--- config.mk ---
export PLATFORM = ihp-sg13g2
export DESIGN_NAME = generador_tono
export DESIGN_NICKNAME = d
export VERILOG_FILES = /design/src/rtl/tono_pkg.sv /design/src/rtl/tono_divisor.sv /design/src/rtl/generador_tono.sv
export SDC_FILE = /design/constraint.sdc
export NUM_CORES = 1
export LEC_CHECK = 0
export BUFFER_PORTS_ARGS = -buffer_cell sg13g2_buf_2
export CAP_MARGIN = 5
export CORE_MARGIN = 25
export CORE_UTILIZATION = 45
export DETAILED_ROUTE_END_ITERATION = 10
export PLACE_DENSITY = 0.74
export SETUP_SLACK_MARGIN = 0.02
export SYNTH_ARGS = -nofsm -noshare
export SYNTH_HDL_FRONTEND = slang
export SYNTH_SLANG_ARGS = --single-unit
--- constraint.sdc ---
create_clock -name clk -period 1.95 [get_ports clk]
set_clock_uncertainty 0.15 [all_clocks]
set_input_delay 0.0975 -clock clk [delete_from_list [all_inputs] [get_ports clk]]
set_output_delay 0.0975 -clock clk [all_outputs]
set_load 0.005 [all_outputs]
--- src/rtl/tono_pkg.sv ---
// Shared constants and types for the tone generator.
package tono_pkg;

    localparam logic [2:0] NOTA_SIL = 3'd0;
    localparam logic [2:0] NOTA_1   = 3'd1;
    localparam logic [2:0] NOTA_2   = 3'd2;
    localparam logic [2:0] NOTA_3   = 3'd3;
    localparam logic [2:0] NOTA_4   = 3'd4;

    // Default half-periods in clk cycles at 50 MHz.
    localparam int unsigned HALF_1_DEF = 95419;
    localparam int unsigned HALF_2_DEF = 85034;
    localparam int unsigned HALF_3_DEF = 75757;
    localparam int unsigned HALF_4_DEF = 71633;
    localparam int          CW_DEF     = 17;

    typedef enum logic {
        IDLE = 1'b0,
        PLAY = 1'b1
    } estado_t;

    // Codes 1..4 are playable notes; 0 and 5..7 mean silence.
    function automatic logic es_nota(input logic [2:0] n);
        return (n >= NOTA_1) && (n <= NOTA_4);
    endfunction

endpackage

--- src/rtl/tono_divisor.sv ---
// Half-period counter: counts while enabled, pulses tc on the last cycle
// of the half-period and wraps itself to zero there.
module tono_divisor #(
    parameter int CW = tono_pkg::CW_DEF
) (
    input  logic        clk,
    input  logic        reset,
    input  logic        clr,
    input  logic        en,
    input  logic [CW:0] half,
    output logic        tc
);

    logic [CW-1:0] cnt;

    assign tc = en && ({1'b0, cnt} == (half - 1'b1));

    // Counter register: clear has priority, terminal count reloads zero.
    always_ff @(posedge clk) begin
        if (reset || clr) begin
            cnt <= '0;
        end else if (en) begin
            cnt <= tc ? '0 : cnt + 1'b1;
        end
    end

endmodule

--- src/rtl/generador_tono.sv ---
// Square-wave tone generator driven by the keyboard FSM note/play signals.
// Optional feature: define GENERADOR_TONO_HOLD_EN to let a stop request
// wait until the end of the current high half-period.
module generador_tono #(
    parameter int unsigned HALF_1 = tono_pkg::HALF_1_DEF,
    parameter int unsigned HALF_2 = tono_pkg::HALF_2_DEF,
    parameter int unsigned HALF_3 = tono_pkg::HALF_3_DEF,
    parameter int unsigned HALF_4 = tono_pkg::HALF_4_DEF,
    parameter int          CW     = tono_pkg::CW_DEF
) (
    input  logic       clk,
    input  logic       reset,
    input  logic [2:0] nota,
    input  logic       contar,
    output logic       audio_out,
    output logic       tocando,
    output logic [2:0] nota_act
);

    import tono_pkg::*;

    estado_t     estado;
    logic        arranque;
    logic        tc;
    logic        en;
    logic        clr;
    logic [CW:0] half;

    assign arranque = contar && es_nota(nota);
    assign en       = (estado == PLAY);

`ifdef GENERADOR_TONO_HOLD_EN
    logic stop_pend;
    logic fin_pend;

    assign fin_pend = stop_pend || !arranque;
    assign clr      = (estado == IDLE);
`else
    assign clr      = (estado == IDLE) || !arranque;
`endif

    // Half-period lookup for the note currently sounding.
    always_comb begin
        half = (CW+1)'(HALF_1);
        case (nota_act)
            NOTA_2:  half = (CW+1)'(HALF_2);
            NOTA_3:  half = (CW+1)'(HALF_3);
            NOTA_4:  half = (CW+1)'(HALF_4);
            default: half = (CW+1)'(HALF_1);
        endcase
    end

    tono_divisor #(
        .CW (CW)
    ) u_divisor (
        .clk   (clk),
        .reset (reset),
        .clr   (clr),
        .en    (en),
        .half  (half),
        .tc    (tc)
    );

    // Play FSM with registered outputs; notes change only at half boundaries.
    always_ff @(posedge clk) begin
        if (reset) begin
            estado    <= IDLE;
            audio_out <= 1'b0;
            tocando   <= 1'b0;
            nota_act  <= NOTA_SIL;
`ifdef GENERADOR_TONO_HOLD_EN
            stop_pend <= 1'b0;
`endif
        end else begin
            case (estado)
                IDLE: begin
                    if (arranque) begin
                        estado   <= PLAY;
                        tocando  <= 1'b1;
                        nota_act <= nota;
                    end
                end
                PLAY: begin
`ifdef GENERADOR_TONO_HOLD_EN
                    // A pending stop freezes the note and ends on a falling edge.
                    if (tc) begin
                        if (fin_pend && audio_out) begin
                            estado    <= IDLE;
                            audio_out <= 1'b0;
                            tocando   <= 1'b0;
                            nota_act  <= NOTA_SIL;
                            stop_pend <= 1'b0;
                        end else begin
                            audio_out <= ~audio_out;
                            stop_pend <= fin_pend;
                            if (!fin_pend) begin
                                nota_act <= nota;
                            end
                        end
                    end else if (!arranque) begin
                        stop_pend <= 1'b1;
                    end
`else
                    if (!arranque) begin
                        estado    <= IDLE;
                        audio_out <= 1'b0;
                        tocando   <= 1'b0;
                        nota_act  <= NOTA_SIL;
                    end else if (tc) begin
                        audio_out <= ~audio_out;
                        nota_act  <= nota;
                    end
`endif
                end
                default: begin
                    estado <= IDLE;
                end
            endcase
        end
    end

endmodule

==> reports/qor.log, run 1 <==
qor: setup_path.worst-endpoint-required 1.87 ns
qor: final_layout.total_of_fill_cells_in_the_finished_design 301
qor: pwr.power_density 312 nW/um^2
qor: sta.worstMarginPinSlew 0.223 ns
qor: setup_path.critPathCaptureType flip-flop
qor: cts.tritoncts built
qor: logic_synthesis.yosysSeqAreaShare 43.1%
qor: drt.drt_pre_antenna_iters 4
qor: pwr.ir_drop 2.01 mV
qor: place.dp_hpwl 3090 um
qor: logic_synthesis.synth_largest_area_cell dfrbpq_1
qor: logic_synthesis.syn_avg_cell_area 17.5 sq um
qor: cts.worst_skew_pair.late_latency 0.20 ns
qor: pwr.leakage 164 nW
qor: die.num_io_pins 11
qor: sta.period_minus_slack 1.66 ns
qor: setup_path.cp_max_fo 8
qor: logic_synthesis.synth_area_leaders dfrbpq_1 (43%), nor3_2 (6.9%), xor2_1 (6.1%)
qor: die.placement_rows 19
qor: sta.finalWorstSetupSlack 0.287 ns
qor: die.die_width 126 um
qor: sta.fmax 601 MHz
qor: setup_path.cp_data_arrival_time 1.58 ns
qor: final_layout.synth_to_layout_area_growth 12.8%
qor: logic_synthesis.synth.lib_cells_used.distinct 36
qor: final_layout.layout-drive-gt1-share 18.8%
qor: sta.timing.final.crit_share 85.3%
qor: grt.grt_pass1_wl 6850 um
qor: cts.cts_root_buffer_type buf_4
qor: drt.drtIter0Drc 63
qor: cts.cts.sinks 23
qor: drt.wire_length_on_metal2 2220 um
qor: cts.htree_num_levels 2
qor: sta.setup-violations-final 0
qor: sta.max_fanout_violation_count 0
qor: sta.slew_headroom 91.1%
qor: logic_synthesis.synth_area 2610 sq um
qor: sta.count_of_final_max_slew_check_failures 0
qor: logic_synthesis.synth_top_area_share 43.1%
qor: sta.rsz0062_at_grt no
qor: drt.drt-vias-per-instance 5.82
qor: sta.setup_total_negative_slack 0 ns
qor: logic_synthesis.postSynthRegisterBits 23
qor: drt.routed-via-count 1118
qor: drt.detail-route-antenna-nets 0
qor: place.numPortBuffers 10
qor: setup_path.worst-setup-path-type reg2reg
qor: final_layout.antenna-diode-count 0
qor: logic_synthesis.netlist_instances 149
qor: place.place.gp.congestion 0.502
qor: cts.ctsLongestPathBuffers 2
qor: grt.pin_count_of_the_biggest_net_entering_global_routing 9
qor: final_layout.final_net_count 199
qor: drt.dr_wl_metal4 84 um
qor: sta.finalHoldViolCount 0
qor: cts.number_of_setup_buffers_added_after_cts 0
qor: grt.global_route.overflow_total 0
qor: die.die_area 15900 sq um
qor: grt.first_global_vias 1154
qor: cts.path_clk_slew 0.05 ns
qor: worst_hold_path.worstHoldPathType in2reg
qor: place.setup_slack_after_placement 0.320 ns
qor: logic_synthesis.synth_top_flop_cell dfrbpq_1
qor: drt.post_drt_wl_per_cell 21.0 um
qor: flow_run.max-cap-violations 0
qor: cts.cts_hold_repair.buffers 3
qor: grt.groute.usage.overall 3.82%
qor: grt.grt_antenna_before_repair 0
qor: drt.wl_metal3 1730 um
qor: cts.post_cts.resized_instances 0
qor: drt.remaining_drcs 0
qor: drt.detail_route.wirelength 4040 um
qor: die.coreArea 5410 sq um
qor: setup_path.setup.worst_path.start_class flip-flop
qor: die.nWellTaps 0
qor: logic_synthesis.yosys_warnings 1
qor: die.chipHeight 126 um
qor: die.initial_utilization 48.3%
qor: outcome.status complete, no violations
qor: cts.tritoncts.num_buffers 5
worst max-delay path: stages (launching register included):
cell and delay [ns]:
dfrbpq_1 0.26, nor2b_2 0.21, and4_1 0.19, a221oi_1 0.06
nor4_1 0.18, and2_1 0.16, buf_1 0.22, nor3_1 0.09
per-layer routing:
layer   vias up  GRT usage [%]  part of all wire [%]
Metal3       19           5.75                    43
Metal4        0              0                   2.1
Metal2      494           10.0                    55
Metal5        -              0                     0
Metal1      605              -                     -
cell usage after synthesis, types with 2 or more instances:
cell type / n
mux2_1: 6
a221oi_1: 2
nor2b_1: 3
nand4_1: 3
o21ai_1: 2
xor2_1: 11
nand3b_1: 2
nand2_1: 9
and4_1: 3
a21oi_1: 8
xnor2_1: 7
nand3_1: 9
nor3_1: 9
nand2_2: 2
nor2_1: 7
nand2b_1: 5
dfrbpq_1: 23
and2_1: 6
a21o_1: 3
nor3_2: 11
inv_1: 3
worst paths after layout:
kind	startpoint	end	slack, ns	depth (start not counted)
worst max-delay path	nota_act[1]$_SDFFE_PP0P_	u_divisor.cnt[1]$_SDFFE_PP0P_	0.29	7
worst min register to register	tocando$_SDFFE_PP0P_	tocando$_SDFFE_PP0P_	0.17	2
worst max register to register	nota_act[1]$_SDFFE_PP0P_	u_divisor.cnt[1]$_SDFFE_PP0P_	0.29	7
worst min-delay path	nota[0]	nota_act[0]$_SDFFE_PP0P_	0.03	3
cells by family after synthesis:
family | count (synthesis) | share of synthesized area, %
simple gates | 77 | 31.2
flops | 23 | 43.1
xor+xnor | 18 | 9.99
compound gates | 16 | 6.59
mux | 7 | 4.93
buf+inv | 7 | 3.89
other cells | 1 | 0.278
layout make-up:
class                      count  area [sq um]  area share [%]
clock buffer                   5          72.6            2.46
clock inverter                 1          5.44           0.185
inverter                       3          16.3           0.554
multi-input combinational    118          1380            46.7
sequential                    23          1130            38.2
tie                           23           167            5.66
timing repair buffer          19           183            6.21
cell usage in the layout, fill, tap and decap left out, drive strengths merged:
| cell type | count |
|---|---|
| nand2b | 5 |
| mux2 | 7 |
| a21o | 3 |
| inv | 4 |
| and2 | 6 |
| dfrbpq | 23 |
| a21oi | 9 |
| or3 | 1 |
| nor3 | 20 |
| or2 | 2 |
| nor4 | 2 |
| nand3 | 9 |
| xor2 | 11 |
| a221oi | 2 |
| dlygate4sd3 | 3 |
| nand3b | 2 |
| buf | 21 |
| tiehi | 23 |
| xnor2 | 7 |
| nand2 | 11 |
| nor2 | 8 |
| nand4 | 3 |
| nor2b | 4 |
| and4 | 4 |
| o21ai | 2 |
through the flow:
stage          instances  hold slack, ns  util, %  total power [mW]  instance area (sq um)
2_1_floorplan        171        0.000217        -             0.705                   2770
3_3_place_gp         183          0.0981     52.2             0.722                   2820
3_5_place_dp         183          0.0996     52.2             0.724                   2820
4_1_cts              192          0.0223     54.5             0.924                   2950
5_1_grt              192          0.0266     54.5             0.954                   2950
6_report             192          0.0251     54.5             0.921                   2950
where the power goes:
part,switching (mW),internal (mW)
sequential,0.00736,0.647
combinational,0.0329,0.0341
clock,0.103,0.0961
state kept, by name (all words and copies together) (netlist names):
signal / flops
tocando: 1
en: 1
nota_act: 3
u_divisor.cnt: 17
audio_out: 1
Note: power is estimated with default switching activity, not from simulation.
==> inputs of run 2 (changes only) <==
BUFFER_PORTS_ARGS = unset   (was -buffer_cell sg13g2_buf_2)
CORE_UTILIZATION = 52   (was 45)
DONT_BUFFER_PORTS = 1   (was unset)
PLACE_DENSITY = 0.8   (was 0.74)
RECOVER_POWER = 50   (was unset)
==> reports/qor.log, run 2 (synthesis results as in run 1) <==
qor: place.numPortBuffers 0 [-10]
qor: pwr.internal_power 0.775 mW [-0.24%]
qor: pwr.comb_power_share 6.7% [-0.6 points]
qor: grt.pin_count_of_the_biggest_net_entering_global_routing 10 [+1]
qor: sta.timing.final.crit_share 86.7% [+1.4 points]
qor: final_layout.antenna-diode-count 0 [unchanged]
qor: sta.period_minus_slack 1.69 ns [+0.0275 ns]
qor: pwr.portion_of_total_power_attributed_to_the_clock_network 21.6% [about the same]
qor: cts.cts.sinks 23 [unchanged]
qor: sta.max_fanout_violation_count 0 [unchanged]
qor: flow_run.max-cap-violations 0 [unchanged]
qor: sta.setup_total_negative_slack 0 ns [unchanged]
qor: pwr.pwr-share-seq 71.7% [+0.7 points]
qor: place.dp_hpwl 3120 um [+1.1%]
qor: final_layout.number_of_flip_flops_under_the_largest_register_name 17 [unchanged]
qor: grt.global_route.overflow_total 0 [unchanged]
qor: worst_hold_path.hp-start nota[2]
qor: pwr.ir_drop 1.92 mV [-4.7%]
qor: final_layout.synth_to_layout_area_growth 9.92%
qor: outcome.status complete, no violations
qor: cts.tritoncts built
qor: drt.drt-vias-per-instance 5.97 [+2.5%]
qor: die.initial_utilization 54.8% [+6.5 points]
qor: die.chipHeight 121 um [-4.2%]
qor: worst_hold_path.worst_hold_path.num_cells 3 [unchanged]
qor: drt.wire_length_on_metal2 2340 um [+5.4%]
qor: die.coreArea 4770 sq um [-12%]
qor: die.placement_rows 18 [-1]
qor: pwr.power_density 318 nW/um^2 [+2.0%]
qor: sta.fmax 592 MHz [-1.6%]
qor: drt.remaining_drcs 0 [unchanged]
qor: final_layout.area_occupied_by_multi_input_gates 1340 sq um [-2.5%]
qor: sta.slew_headroom 91.9% [+0.76 points]
qor: cts.number_of_setup_buffers_added_after_cts 0 [unchanged]
qor: setup_path.r2r_setup_slack 0.26 ns [-0.03 ns]
qor: cts.cts_root_buffer_type buf_4
qor: place.place.gp.congestion 0.511 [+1.9%]
qor: cts.tritoncts.num_buffers 5 [unchanged]
qor: setup_path.cp_data_arrival_time 1.61 ns [+0.03 ns]
qor: final_layout.post_route_core_utilization 60.3% [+5.8 points]
qor: drt.wl_metal3 1670 um [-3.4%]
qor: setup_path.critical_path.reg2reg.endpoint u_divisor.cnt[14]$_SDFFE_PP0P_
qor: grt.grt_antenna_before_repair 0 [unchanged]
qor: final_layout.reg.largest.list u_divisor.cnt x17, nota_act x3
qor: final_layout.highest_count_cells_in_the_layout_ignoring_fill_and_taps dfrbpq_1 (23), tiehi (23), xor2_1 (11), nor3_1 (11), nand2_1 (10)
qor: cts.ctsLongestPathBuffers 2 [unchanged]
qor: setup_path.cp_max_fo 8 [unchanged]
qor: grt.grt_pass1_wl 6960 um [+1.6%]
qor: final_layout.layout-drive-gt1-share 11.4% [-7.4 points]
qor: pwr.leakage 131 nW [-20%]
qor: sta.setup-violations-final 0 [unchanged]
qor: cts.worst_skew_pair.late_latency 0.19 ns [about the same]
qor: sta.count_of_final_max_slew_check_failures 0 [unchanged]
qor: setup_path.worst-endpoint-required 1.87 ns [about the same]
qor: drt.routed-via-count 1104 [-1.3%]
qor: sta.rsz0062_at_grt no
qor: grt.groute.usage.overall 4.32% [+0.49 points]
qor: sta.worstMarginPinSlew 0.204 ns [-0.0191 ns]
qor: drt.detail-route-antenna-nets 0 [unchanged]
qor: setup_path.worst-r2r-cell-count 7 [unchanged]
qor: setup_path.worst-setup-path-type reg2reg
qor: drt.drtIter0Drc 86 [+37%]
qor: worst_hold_path.hold_path_end en$_SDFF_PP0_
qor: final_layout.regArea 1130 sq um [unchanged]
qor: drt.detail_route.wirelength 4170 um [+3.3%]
qor: cts.htree_num_levels 2 [unchanged]
qor: drt.post_drt_wl_per_cell 22.5 um [+7.2%]
qor: final_layout.final_net_count 192 [-3.5%]
qor: die.die_area 14600 sq um [-8.2%]
qor: die.num_io_pins 11 [unchanged]
qor: final_layout.total_of_fill_cells_in_the_finished_design 246 [-18%]
qor: setup_path.critical_path.reg2reg.startpoint nota_act[1]$_SDFFE_PP0P_
qor: pwr.p_switching 0.139 mW [-3.0%]
qor: setup_path.setup.worst_path.start_class flip-flop
qor: sta.finalHoldViolCount 0 [unchanged]
qor: pwr.switching_share 15.2% [-0.36 points]
qor: drt.dr_wl_metal4 156 um [+86%]
qor: final_layout.registers.top_by_ff_count u_divisor.cnt
qor: cts.path_clk_slew 0.05 ns [about the same]
qor: grt.first_global_vias 1125 [-2.5%]
qor: worst_hold_path.worstHoldPathType in2reg
qor: setup_path.critPathCaptureType flip-flop
qor: die.die_width 121 um [-4.2%]
qor: die.nWellTaps 0 [unchanged]
qor: drt.drt_pre_antenna_iters 4 [unchanged]
run 2: final cells by class:
type | instances | share of cell area, %
tie | 23 | 5.81
timing repair buffer | 12 | 4.92
inverter | 3 | 0.568
sequential | 23 | 39.2
multi-input combinational | 118 | 46.8
clock inverter | 1 | 0.189
clock buffer | 5 | 2.53
run 2: what timing repair did:
| item | in CTS | in global routing |
|---|---|---|
| endpoints found under the hold margin | 8 | 0 |
| resized for setup | 0 | 0 |
| hold buffers | 6 | 0 |
run 2: worst max path at each step:
stage | from | end | slack, ns | cells past startpoint
CTS | nota_act[1]$_SDFFE_PP0P_ | u_divisor.cnt[14]$_SDFFE_PP0P_ | 0.23 | 7
global route | nota_act[1]$_SDFFE_PP0P_ | u_divisor.cnt[2]$_SDFFE_PP0P_ | 0.14 | 7
floorplan | nota_act[1]$_SDFFE_PP0P_ | audio_out$_SDFFE_PP0P_ | 0.53 | 7
global placement | nota_act[1]$_SDFFE_PP0P_ | u_divisor.cnt[13]$_SDFFE_PP0P_ | 0.38 | 7
finish | nota_act[1]$_SDFFE_PP0P_ | u_divisor.cnt[14]$_SDFFE_PP0P_ | 0.26 | 7
detailed placement | nota_act[1]$_SDFFE_PP0P_ | u_divisor.cnt[14]$_SDFFE_PP0P_ | 0.25 | 7
run 2: stage by stage:
step	instance area (sq um)	setup slack [ns]	hold WS [ns]	power, mW	std cells
after floorplan	2770	0.532	0.000217	0.705	171
after global placement	2730	0.376	0.00651	0.712	172
after detailed placement	2730	0.247	0.00591	0.714	172
after CTS	2900	0.235	0.0255	0.921	184
after global routing	2870	0.144	0.0289	0.945	185
final	2870	0.260	0.0151	0.915	185
run 2: per-layer routing:
layer	part of all wire, %	track usage (%)	vias up
Metal3	40	5.68	25
Metal4	3.7	0.131	0
Metal2	56	12.3	484
Metal5	0	0	-
Metal1	-	-	595
run 2: power by group through the flow:
stage	Sequential (mW)	Clock, mW	Combinational, mW
2_1_floorplan	0.661	0	0.0440
3_3_place_gp	0.664	0	0.0482
3_5_place_dp	0.664	0	0.0500
4_1_cts	0.656	0.206	0.0599
5_1_grt	0.656	0.222	0.0671
6_report	0.655	0.198	0.0613
run 2: critical path, cell delays in order, from the launching register on:
cell	delay, ns
dfrbpq_1	0.26
nor2b_2	0.21
and4_1	0.19
a221oi_1	0.06
nor4_1	0.23
and2_1	0.17
buf_1	0.21
nor3_1	0.09
==> inputs of run 3 (changes only) <==
PLACE_DENSITY = 0.83   (was 0.8)
clock period = 1.5 ns   (was 1.95 ns; I/O delays follow)
==> reports/qor.log, run 3 (synthesis results as in run 1) <==
qor: outcome.status finished, violations left
qor: drt.post_drt_wl_per_cell 23.9 um [+6.1%]
qor: pwr.leakage 120 nW [-8.6%]
qor: place.place.gp.congestion 0.521 [+1.8%]
qor: cts.path_clk_slew 0.04 ns [about the same]
qor: drt.drt_pre_antenna_iters 4 [unchanged]
qor: sta.count_of_final_max_slew_check_failures 0 [unchanged]
qor: drt.detail-route-antenna-nets 0 [unchanged]
qor: die.chipHeight 121 um [unchanged]
qor: sta.timing.final.crit_share 99.8% [+13 points]
qor: drt.wire_length_on_metal2 2820 um [+20%]
qor: drt.remaining_drcs 0 [unchanged]
qor: setup_path.critPathCaptureType flip-flop
qor: sta.max_fanout_violation_count 0 [unchanged]
qor: setup_path.crit_family simple AND/OR/NAND/NOR gates
qor: drt.wl_metal3 1940 um [+16%]
qor: setup_path.worst-endpoint-required 1.42 ns [-0.45 ns]
qor: cts.htree_num_levels 2 [unchanged]
qor: sta.rsz0062_at_grt yes
qor: die.num_io_pins 11 [unchanged]
qor: worst_hold_path.worst_hold_path.num_cells 3 [unchanged]
qor: place.dp_hpwl 3130 um [+0.29%]
qor: die.initial_utilization 54.8% [unchanged]
qor: setup_path.worst-r2r-cell-count 7 [unchanged]
qor: grt.first_global_vias 1174 [+4.4%]
qor: setup_path.crit_slowest_cell dfrbpq_2
qor: sta.finalHoldWorstSlack -0.0211 ns [-0.0363 ns]
qor: setup_path.cp_data_arrival_time 1.42 ns [-0.19 ns]
qor: setup_path.buffer_and_inverter_count_on_the_worst_path 1 [unchanged]
qor: cts.cts.sinks 23 [unchanged]
qor: sta.setup-violations-final 0 [unchanged]
qor: setup_path.critical_path.reg2reg.endpoint u_divisor.cnt[13]$_SDFFE_PP0P_
qor: grt.global_route.overflow_total 0 [unchanged]
qor: setup_path.cp_slowest_stage_delay 0.23 ns [-0.03 ns]
qor: place.numPortBuffers 0 [unchanged]
qor: place.placed_instances 183 [+6.4%]
qor: grt.pin_count_of_the_biggest_net_entering_global_routing 10 [unchanged]
qor: drt.drtIter0Drc 77 [-10%]
qor: cts.tritoncts built
qor: grt.grt_antenna_before_repair 0 [unchanged]
qor: final_layout.antenna-diode-count 0 [unchanged]
qor: final_layout.layout-drive-gt1-share 21.5% [+10 points]
qor: setup_path.critical_path.reg2reg.startpoint nota_act[1]$_SDFFE_PP0P_
qor: grt.groute.usage.overall 4.60% [+0.28 points]
qor: setup_path.cp_max_fo 6 [-2]
qor: final_layout.total_of_fill_cells_in_the_finished_design 207 [-16%]
qor: drt.detail_route.wirelength 5000 um [+20%]
qor: flow_run.max-cap-violations 0 [unchanged]
qor: cts.ctsLongestPathBuffers 2 [unchanged]
qor: final_layout.layout.cells.most_common tiehi
qor: drt.drt-vias-per-instance 6.27 [+5.1%]
qor: die.coreArea 4770 sq um [unchanged]
qor: final_layout.final_net_count 216 [+13%]
qor: sta.fmax 668 MHz [+13%]
qor: worst_hold_path.worstHoldPathType in2reg
qor: setup_path.setup.worst_path.start_class flip-flop
qor: die.die_area 14600 sq um [unchanged]
qor: sta.finalWorstSetupSlack 0.00241 ns [-0.257 ns]
qor: pwr.power_density 381 nW/um^2 [+20%]
qor: cts.worst_skew_pair.late_latency 0.19 ns [about the same]
qor: die.placement_rows 18 [unchanged]
qor: final_layout.highest_count_cells_in_the_layout_ignoring_fill_and_taps tiehi (23), buf_1 (22), dfrbpq_1 (18), nor3_2 (15), xor2_1 (11)
qor: worst_hold_path.hp-start contar
qor: sta.finalHoldViolCount 1 [+1]
qor: outcome.failed_checks hold timing
qor: final_layout.registers.top_by_ff_count u_divisor.cnt
qor: cts.cts_root_buffer_type buf_4
qor: final_layout.finish.cell_count_without_fillers 209 [+13%]
qor: sta.setup_total_negative_slack 0 ns [unchanged]
qor: setup_path.r2r_setup_slack 0.002 ns [-0.26 ns]
qor: drt.dr_wl_metal4 241 um [+54%]
qor: place.setup_slack_after_placement -0.0922 ns [-0.339 ns]
qor: pwr.ir_drop 2.76 mV [+44%]
qor: sta.worstMarginPinSlew 0.250 ns [+0.0460 ns]
qor: sta.slew_headroom 90.0% [-1.8 points]
qor: die.nWellTaps 0 [unchanged]
qor: final_layout.reg.largest.list u_divisor.cnt x17, nota_act x3
qor: grt.grt_pass1_wl 7280 um [+4.7%]
qor: drt.routed-via-count 1311 [+19%]
qor: final_layout.post_route_core_utilization 66.9% [+6.6 points]
qor: cts.tritoncts.num_buffers 5 [unchanged]
qor: setup_path.worstPathCellList nor2b_2 -> mux2_2 -> nand3_1 -> nor4_2 -> and2_2 -> buf_4 -> nor3_1
qor: die.die_width 121 um [unchanged]
qor: sta.period_minus_slack 1.50 ns [-0.193 ns]
qor: final_layout.number_of_flip_flops_under_the_largest_register_name 17 [unchanged]
qor: setup_path.worst-setup-path-type reg2reg
qor: worst_hold_path.hold_path_end tocando$_SDFFE_PP0P_
qor: final_layout.synth_to_layout_area_growth 22.0%
[run 3: cell count changes in the layout (fill, tap and decap cells not counted), sizes merged]
cell and delta:
dlygate4sd3 +2, buf +22
[run 3: worst register-to-register path: cells and delay by family, from the launching register on]
| kind | cells | stage delay [ns] |
|---|---|---|
| mux | 1 | 0.15 |
| buf+inv | 1 | 0.14 |
| simple gates | 5 | 0.72 |
| flops | 1 | 0.23 |
[run 3: cell type report]
type	count	area (sq um)	area share (%)
clock buffers	5	72.6	2.28
clock inverters	1	5.44	0.171
inverters	3	16.3	0.512
multi-input cells	118	1430	44.7
flip-flops and latches	23	1140	35.6
tie cells	23	167	5.23
repair buffers	36	367	11.5
[run 3: stage by stage]
step | power, mW | area [sq um]
floorplan | 0.916 | 2770
global placement | 0.929 | 2810
detailed placement | 0.932 | 2810
CTS | 1.20 | 3050
global route | 1.26 | 3190
finish | 1.22 | 3190
[run 3: how the worst max path moves through the flow]
stage / startpoint / endpoint / slack [ns] / cells after the start
after detailed placement: nota_act[0]$_SDFFE_PP0P_ / u_divisor.cnt[14]$_SDFFE_PP0P_ / -0.09 / 7
after floorplan: nota_act[1]$_SDFFE_PP0P_ / audio_out$_SDFFE_PP0P_ / 0.08 / 7
after CTS: nota_act[0]$_SDFFE_PP0P_ / u_divisor.cnt[14]$_SDFFE_PP0P_ / 0.005 / 8
final: nota_act[1]$_SDFFE_PP0P_ / u_divisor.cnt[13]$_SDFFE_PP0P_ / 0.002 / 7
after global placement: nota_act[2]$_SDFFE_PP0P_ / u_divisor.cnt[14]$_SDFFE_PP0P_ / 0.04 / 7
after global routing: nota_act[1]$_SDFFE_PP0P_ / u_divisor.cnt[13]$_SDFFE_PP0P_ / -0.07 / 7
[run 3: report_power, final]
part	internal, mW	switching, mW
combinational	0.0527	0.0535
sequential	0.843	0.00958
clock	0.125	0.133
total	1.02	0.196
[run 3: metal layers]
metal / share of wire, % / global-route usage, %
Metal5: 0 / 0
Metal2: 56 / 12.8
Metal3: 39 / 6.24
Metal4: 4.8 / 0.131
[run 3: what timing repair did]
action | CTS | global route
endpoints found under the setup margin | 17 | 23
gates resized for setup | 5 | 17
endpoints found under the hold margin | 7 | 1
pin swaps | 1 | 12
setup buffers | 3 | 8
hold buffers | 8 | 1
